<file path="src/rtl/data_point_nd_buffer.sv">
// data_point_nd_buffer
//
// N-dimensional signed data-point buffer for the graphing path. Points arrive
// on a valid/ready stream and are held in a DEPTH-entry circular buffer. The
// oldest point is presented first-word-fall-through to the render stage. A
// running per-axis bounding box (min/max) of every accepted point is kept for
// auto-scaling.
//
// Parameters
//   DIMS      axes per point (1..8)
//   WIDTH     signed bits per axis
//   DEPTH     buffer entries, power of two, >= 2
//   OVERWRITE 0: backpressure when full; 1: accept when full, drop oldest
//
// Ports
//   clk, rst           clock and synchronous active-high reset
//   clear              synchronous flush of buffer, overflow and bounds
//   in_valid/in_ready  producer handshake; in_point axis k at [k*WIDTH +: WIDTH]
//   out_valid/out_ready consumer handshake; out_point is the oldest point
//   count/full/empty   occupancy status
//   overflow           sticky: an overwrite discard happened since reset/clear
//   bounds_valid       at least one point accepted since reset/clear
//   min_bound/max_bound per-axis signed min/max of accepted points
module data_point_nd_buffer #(
  parameter int DIMS      = 2,
  parameter int WIDTH     = 16,
  parameter int DEPTH     = 64,
  parameter int OVERWRITE = 0
) (
  input  logic                      clk,
  input  logic                      rst,
  input  logic                      clear,
  input  logic                      in_valid,
  output logic                      in_ready,
  input  logic [DIMS*WIDTH-1:0]     in_point,
  output logic                      out_valid,
  input  logic                      out_ready,
  output logic [DIMS*WIDTH-1:0]     out_point,
  output logic [$clog2(DEPTH):0]    count,
  output logic                      full,
  output logic                      empty,
  output logic                      overflow,
  output logic                      bounds_valid,
  output logic [DIMS*WIDTH-1:0]     min_bound,
  output logic [DIMS*WIDTH-1:0]     max_bound
);

  localparam int AW = $clog2(DEPTH);
  localparam int PW = DIMS * WIDTH;
  localparam logic [AW:0] FULL_CNT = (AW+1)'(DEPTH);

  logic [PW-1:0] mem [DEPTH];
  logic [AW-1:0] wr_ptr;
  logic [AW-1:0] rd_ptr;
  logic [AW:0]   count_q;
  logic          wr_en;
  logic          rd_en;
  logic          drop;
  logic          flush;

  function automatic logic [PW-1:0] axis_min(input logic [PW-1:0] a,
                                             input logic [PW-1:0] b);
    logic signed [WIDTH-1:0] x;
    logic signed [WIDTH-1:0] y;
    axis_min = a;
    for (int k = 0; k < DIMS; k++) begin
      x = a[k*WIDTH +: WIDTH];
      y = b[k*WIDTH +: WIDTH];
      if (y < x) axis_min[k*WIDTH +: WIDTH] = y;
    end
  endfunction

  function automatic logic [PW-1:0] axis_max(input logic [PW-1:0] a,
                                             input logic [PW-1:0] b);
    logic signed [WIDTH-1:0] x;
    logic signed [WIDTH-1:0] y;
    axis_max = a;
    for (int k = 0; k < DIMS; k++) begin
      x = a[k*WIDTH +: WIDTH];
      y = b[k*WIDTH +: WIDTH];
      if (y > x) axis_max[k*WIDTH +: WIDTH] = y;
    end
  endfunction

  assign full      = (count_q == FULL_CNT);
  assign empty     = (count_q == '0);
  assign count     = count_q;
  assign out_valid = !empty;
  assign out_point = mem[rd_ptr];
  // Ready depends only on registered occupancy (and rst), never on in_valid.
  assign in_ready  = !rst && ((OVERWRITE != 0) || !full);

  assign flush = rst || clear;
  assign wr_en = in_valid && in_ready;
  assign rd_en = out_valid && out_ready;
  // A write into a full buffer (overwrite mode only) pushes the head out.
  assign drop  = wr_en && full;

  // Control state: pointers, occupancy, sticky flags and bounding box
  always_ff @(posedge clk) begin
    if (flush) begin
      wr_ptr       <= '0;
      rd_ptr       <= '0;
      count_q      <= '0;
      overflow     <= 1'b0;
      bounds_valid <= 1'b0;
      min_bound    <= '0;
      max_bound    <= '0;
    end else begin
      if (wr_en) wr_ptr <= wr_ptr + 1'b1;
      // Read and discard both consume the head; they never stack.
      if (rd_en || drop) rd_ptr <= rd_ptr + 1'b1;
      if (wr_en && !rd_en && !full) begin
        count_q <= count_q + 1'b1;
      end else if (rd_en && !wr_en) begin
        count_q <= count_q - 1'b1;
      end
      if (drop && !rd_en) overflow <= 1'b1;
      if (wr_en) begin
        bounds_valid <= 1'b1;
        if (!bounds_valid) begin
          min_bound <= in_point;
          max_bound <= in_point;
        end else begin
          min_bound <= axis_min(min_bound, in_point);
          max_bound <= axis_max(max_bound, in_point);
        end
      end
    end
  end

  // Storage array: not reset; clear drops a same-cycle write
  always_ff @(posedge clk) begin
    if (wr_en && !clear) mem[wr_ptr] <= in_point;
  end

endmodule

</file>
<file path="config.mk">
export PLATFORM = asap7
export DESIGN_NAME = data_point_nd_buffer
export DESIGN_NICKNAME = d
export VERILOG_FILES = /design/src/rtl/data_point_nd_buffer.sv
export SDC_FILE = /design/constraint.sdc
export NUM_CORES = 2
export LEC_CHECK = 0
export ABC_AREA = 0
export BUFFER_PORTS_ARGS = -buffer_cell BUFx2_ASAP7_75t_R
export CAP_MARGIN = 0
export CORE_MARGIN = 1.2
export CORE_UTILIZATION = 41
export CORNER = TC
export DETAILED_ROUTE_END_ITERATION = 10
export PLACE_DENSITY_LB_ADDON = 0.1
export SETUP_SLACK_MARGIN = 10.0
export SLEW_MARGIN = 20
export SYNTH_ARGS = -nofsm -noshare
export SYNTH_HDL_FRONTEND = slang
export SYNTH_SLANG_ARGS = --single-unit
</file>
<file path="constraint.sdc">
# times in ps, capacitances in fF
create_clock -name clk -period 476 [get_ports clk]
set_input_delay 71.4 -clock clk [delete_from_list [all_inputs] [get_ports clk]]
set_output_delay 71.4 -clock clk [all_outputs]
set_load 5 [all_outputs]
</file>
==> summary.md <==
| Metric | Value |
|---|---|
| Antenna Cells | 0 |
| Startpoint Class | flip-flop |
| Critical R2R Launch | count[1]$_SDFFE_PP0P_ |
| Leakage | 1780 nW |
| Drt drc | 0 |
| CTS tree | built |
| Relative slew margins | 13.1% |
| Reg2reg setup slack | 16 ps |
| Setup ws final | -166 ps |
| Failing checks | negative setup slack |
| CP Class | reg2out |
| Worst Hold Path EP | count[6]$_SDFFE_PP0P_ |
| Cell area after placement | between 1500 and 2000 sq um |
| Maximum root-to-sink buffer count | 4 |
| Largest net degree at the start of global routing | 66 |
| Reg2reg path depth | 10 |
| PD cells | 7590 nW/um^2 |
| Die Y | 63.2 um |
| CP endpoint kind | output port |
| # setup viols final | 32 |
| M4 routed WL | 3650 um |
| Pre-antenna DRT Iters | 5 |
| Routed vias | 106525 |
| CP Max Fanout | 42 |
| Vias in the first global route | 89434 |
| IO Count | 146 |
| # rows | approximately 220 |
| Die Area | approximately 4000 sq um |
| TNS Setup | -4846 ps |
| RSZ-0062 raised after global routing | yes |
| Reg-to-Reg End | mem[20][0]$_DFFE_PP_ |
| Finished Cell Area | 1600 sq um |
| Routed WL per cell | about 3.4 um |
| Clk root buf | BUFx16f |
| Share of layout cells above drive strength 1 | 39.4% |
| Syn Area/Cell | 0.128 sq um |
| GP Congestion | around 0.58 |
| Ys async rst share | 0% |
| Tcrit/Tclk final | 135% |
| CTS sink cnt | about 2100 |
| Detailed Place HPWL | 26600 um |
| Status | finished with violations |
| Initial DRC count | 2023 |
| FF+latch count, synth | ~2100 |
| Syn nets | between 10000 and 15000 |
| Area growth from synthesis to layout | 5.78% |
| Post-synth top flop | DFFHQNx1 |
| Die width | 63.2 um |
| Clock Latency Late Sink | 133 ps |
| Hold Startpoint | clear |
| Clk_skew | 14.6 ps |
| Final wirelength | between 40000 and 50000 um |
| Worst-Margin Slew | 278 ps |
| ANT nets after route | 0 |
| Synth warnings | 1 |
| Max Cap Violations | 0 |
| DR vias/cell | about 8.5 |
| Global-route wire length before repair | 58400 um |
| Num CTS Buffers | about 130 |
| Worst Hold Class | in2reg |
| Sequential fraction of the synthesis area | 41.2% |
| H-Tree Level Count | 3 |
| Clock transition at path regs | 16 ps |
| Post-synthesis cell count | ~12000 |
| M3 wire len | just under 20000 um |
| Starting Density | 41.3% |
| Final min period | 642 ps |
| GRT overflow | 0 |
| Maximum vdd drop | 4270 uV |
| GRT Resource Usage Total | about an eighth |
| Final Max Slew Viols | 0 |
| Final net count | 11756 |
| Cell variety after synth | 43 |
| CP arrival | ~570 ps |
| IO buf count | 144 |
| Core Region | 3670 sq um |
| Core Util, Final | a little over two fifths |
| Worst Hold Path Cells | 5 |
| Worst EP required | 405 ps |
| Maximum clock rate | 1.56 GHz |
| Post-synthesis instance area | 1520 sq um |
| M2 wire length | 18200 um |
| Hold violation count in the final report | 0 |
layout by cell type, fill, tap and decap left out, types with 38 or more instances in the layout:
cell / instances
AND2x2: 230
AND3x1: 131
AO21x1: 551
BUFx10: 39
BUFx12f: 61
BUFx2: 224
BUFx24: 128
BUFx3: 351
BUFx4f: 50
BUFx6f: 261
DFFHQNx1: 2132
INVx1: 870
NAND2x1: 2661
NOR2x1: 156
OA211x2: 1005
OA21x2: 1920
OR2x2: 187
OR3x1: 515
XOR2x2: 38
report_power, final:
group          internal [W]  switching [W]  total, W  leakage [nW]
combinational      0.000727       0.000671   0.00140          1210
clock               0.00309        0.00199   0.00508           108
sequential          0.00554       0.000137   0.00568           463
synth_stat cells, types with 12 or more instances:
cell type	n	share of area, %
OR2x2	195	1.1
OAI21x1	31	0.24
BUFx12f	94	1.6
OAI22x1	12	0.12
DFFHQNx1	2138	41
XOR2x2	38	0.40
AO22x1	18	0.16
OR3x1	525	3.0
NOR2x1	156	0.90
NAND2x1	2665	15
INVx1	876	2.5
BUFx3	205	1.2
AND2x2	234	1.4
AO21x1	573	3.3
OA21x2	1920	13
BUFx2	739	3.6
AOI211x1	31	0.36
AND3x1	140	0.81
OA211x2	1005	7.7
BUFx6f	124	1.2
cells by family after synthesis:
family / after synthesis / synth area share, %
AO/OA/AOI/OAI: 3631 / 25.3
XOR/XNOR: 46 / 0.487
other: 1 / 0.00289
AND/OR/NAND/NOR: 3950 / 22.9
adder cells (fa/ha/maj): 6 / 0.0568
flip-flops: 2138 / 41.2
buffers and inverters: 2044 / 10.1
per-layer routing:
metal,GRT usage [%],vias to the layer above,share of wire [%]
M7,0,-,0
M6,0,0,0
M5,0.942,0,0.98
M4,2.59,364,8.6
M3,24.0,5447,47
M2,30.8,61934,43
M1,-,38780,-
per-stage QoR:
stage | instances | hold slack, ps | total power (W) | setup WS, ps
floorplan | 11816 | 62.9 | 0.00689 | 53.1
global placement | 12081 | 64.6 | 0.00714 | -25.3
detailed placement | 12081 | 64.3 | 0.00715 | -24.6
CTS | 12397 | 2.16 | 0.0121 | -178
global route | 12489 | 17.4 | 0.0124 | -178
finish | 12489 | 26.9 | 0.0122 | -166
worst max-delay path, cell delays in order (launching register included):
cell and delay (ps):
DFFHQNx3 84, BUFx12f 29, BUFx12f 28, BUFx12f 30
BUFx16f 26, AND2x2 34, AO21x1 22, AO21x1 23
OAI22x1 15, OA211x2 28, OR3x1 18, OA31x2 32
BUFx3 25
area by class of cell:
class                      instances  area [sq um]
sequential                      2138           624
clock inverter                    21          2.43
tie                                1        0.0437
tap                              674          19.7
fill                           17831          2070
clock buffer                     203          66.3
inverter                         877          38.6
timing repair buffer             942           112
multi-input combinational       7633           740
timing repair:
item,in CTS,in global routing
pin swaps,1,69
gates resized for setup,65,246
endpoints found under the hold margin,95,0
setup endpoints to repair,32,217
gates cloned,1,37
setup buffers,2,52
hold buffers,89,0
how the worst max path moves through the flow:
stage          startpoint  cells past startpoint       endpoint
3_5_place_dp    flip-flop                      9  out_point[19]
5_1_grt         flip-flop                     10  out_point[25]
2_1_floorplan   flip-flop                     11  out_point[19]
4_1_cts         flip-flop                     10  out_point[11]
6_report        flip-flop                     12  out_point[23]
3_3_place_gp    flip-flop                      9  out_point[19]
flip-flops by register name, summed over array words and instances (netlist names), named ones only:
register	cells
bounds_valid	1
count	7
max_bound	32
mem	2048
min_bound	32
rd_ptr	6
wr_ptr	6
(Power assumes the default switching activity.)
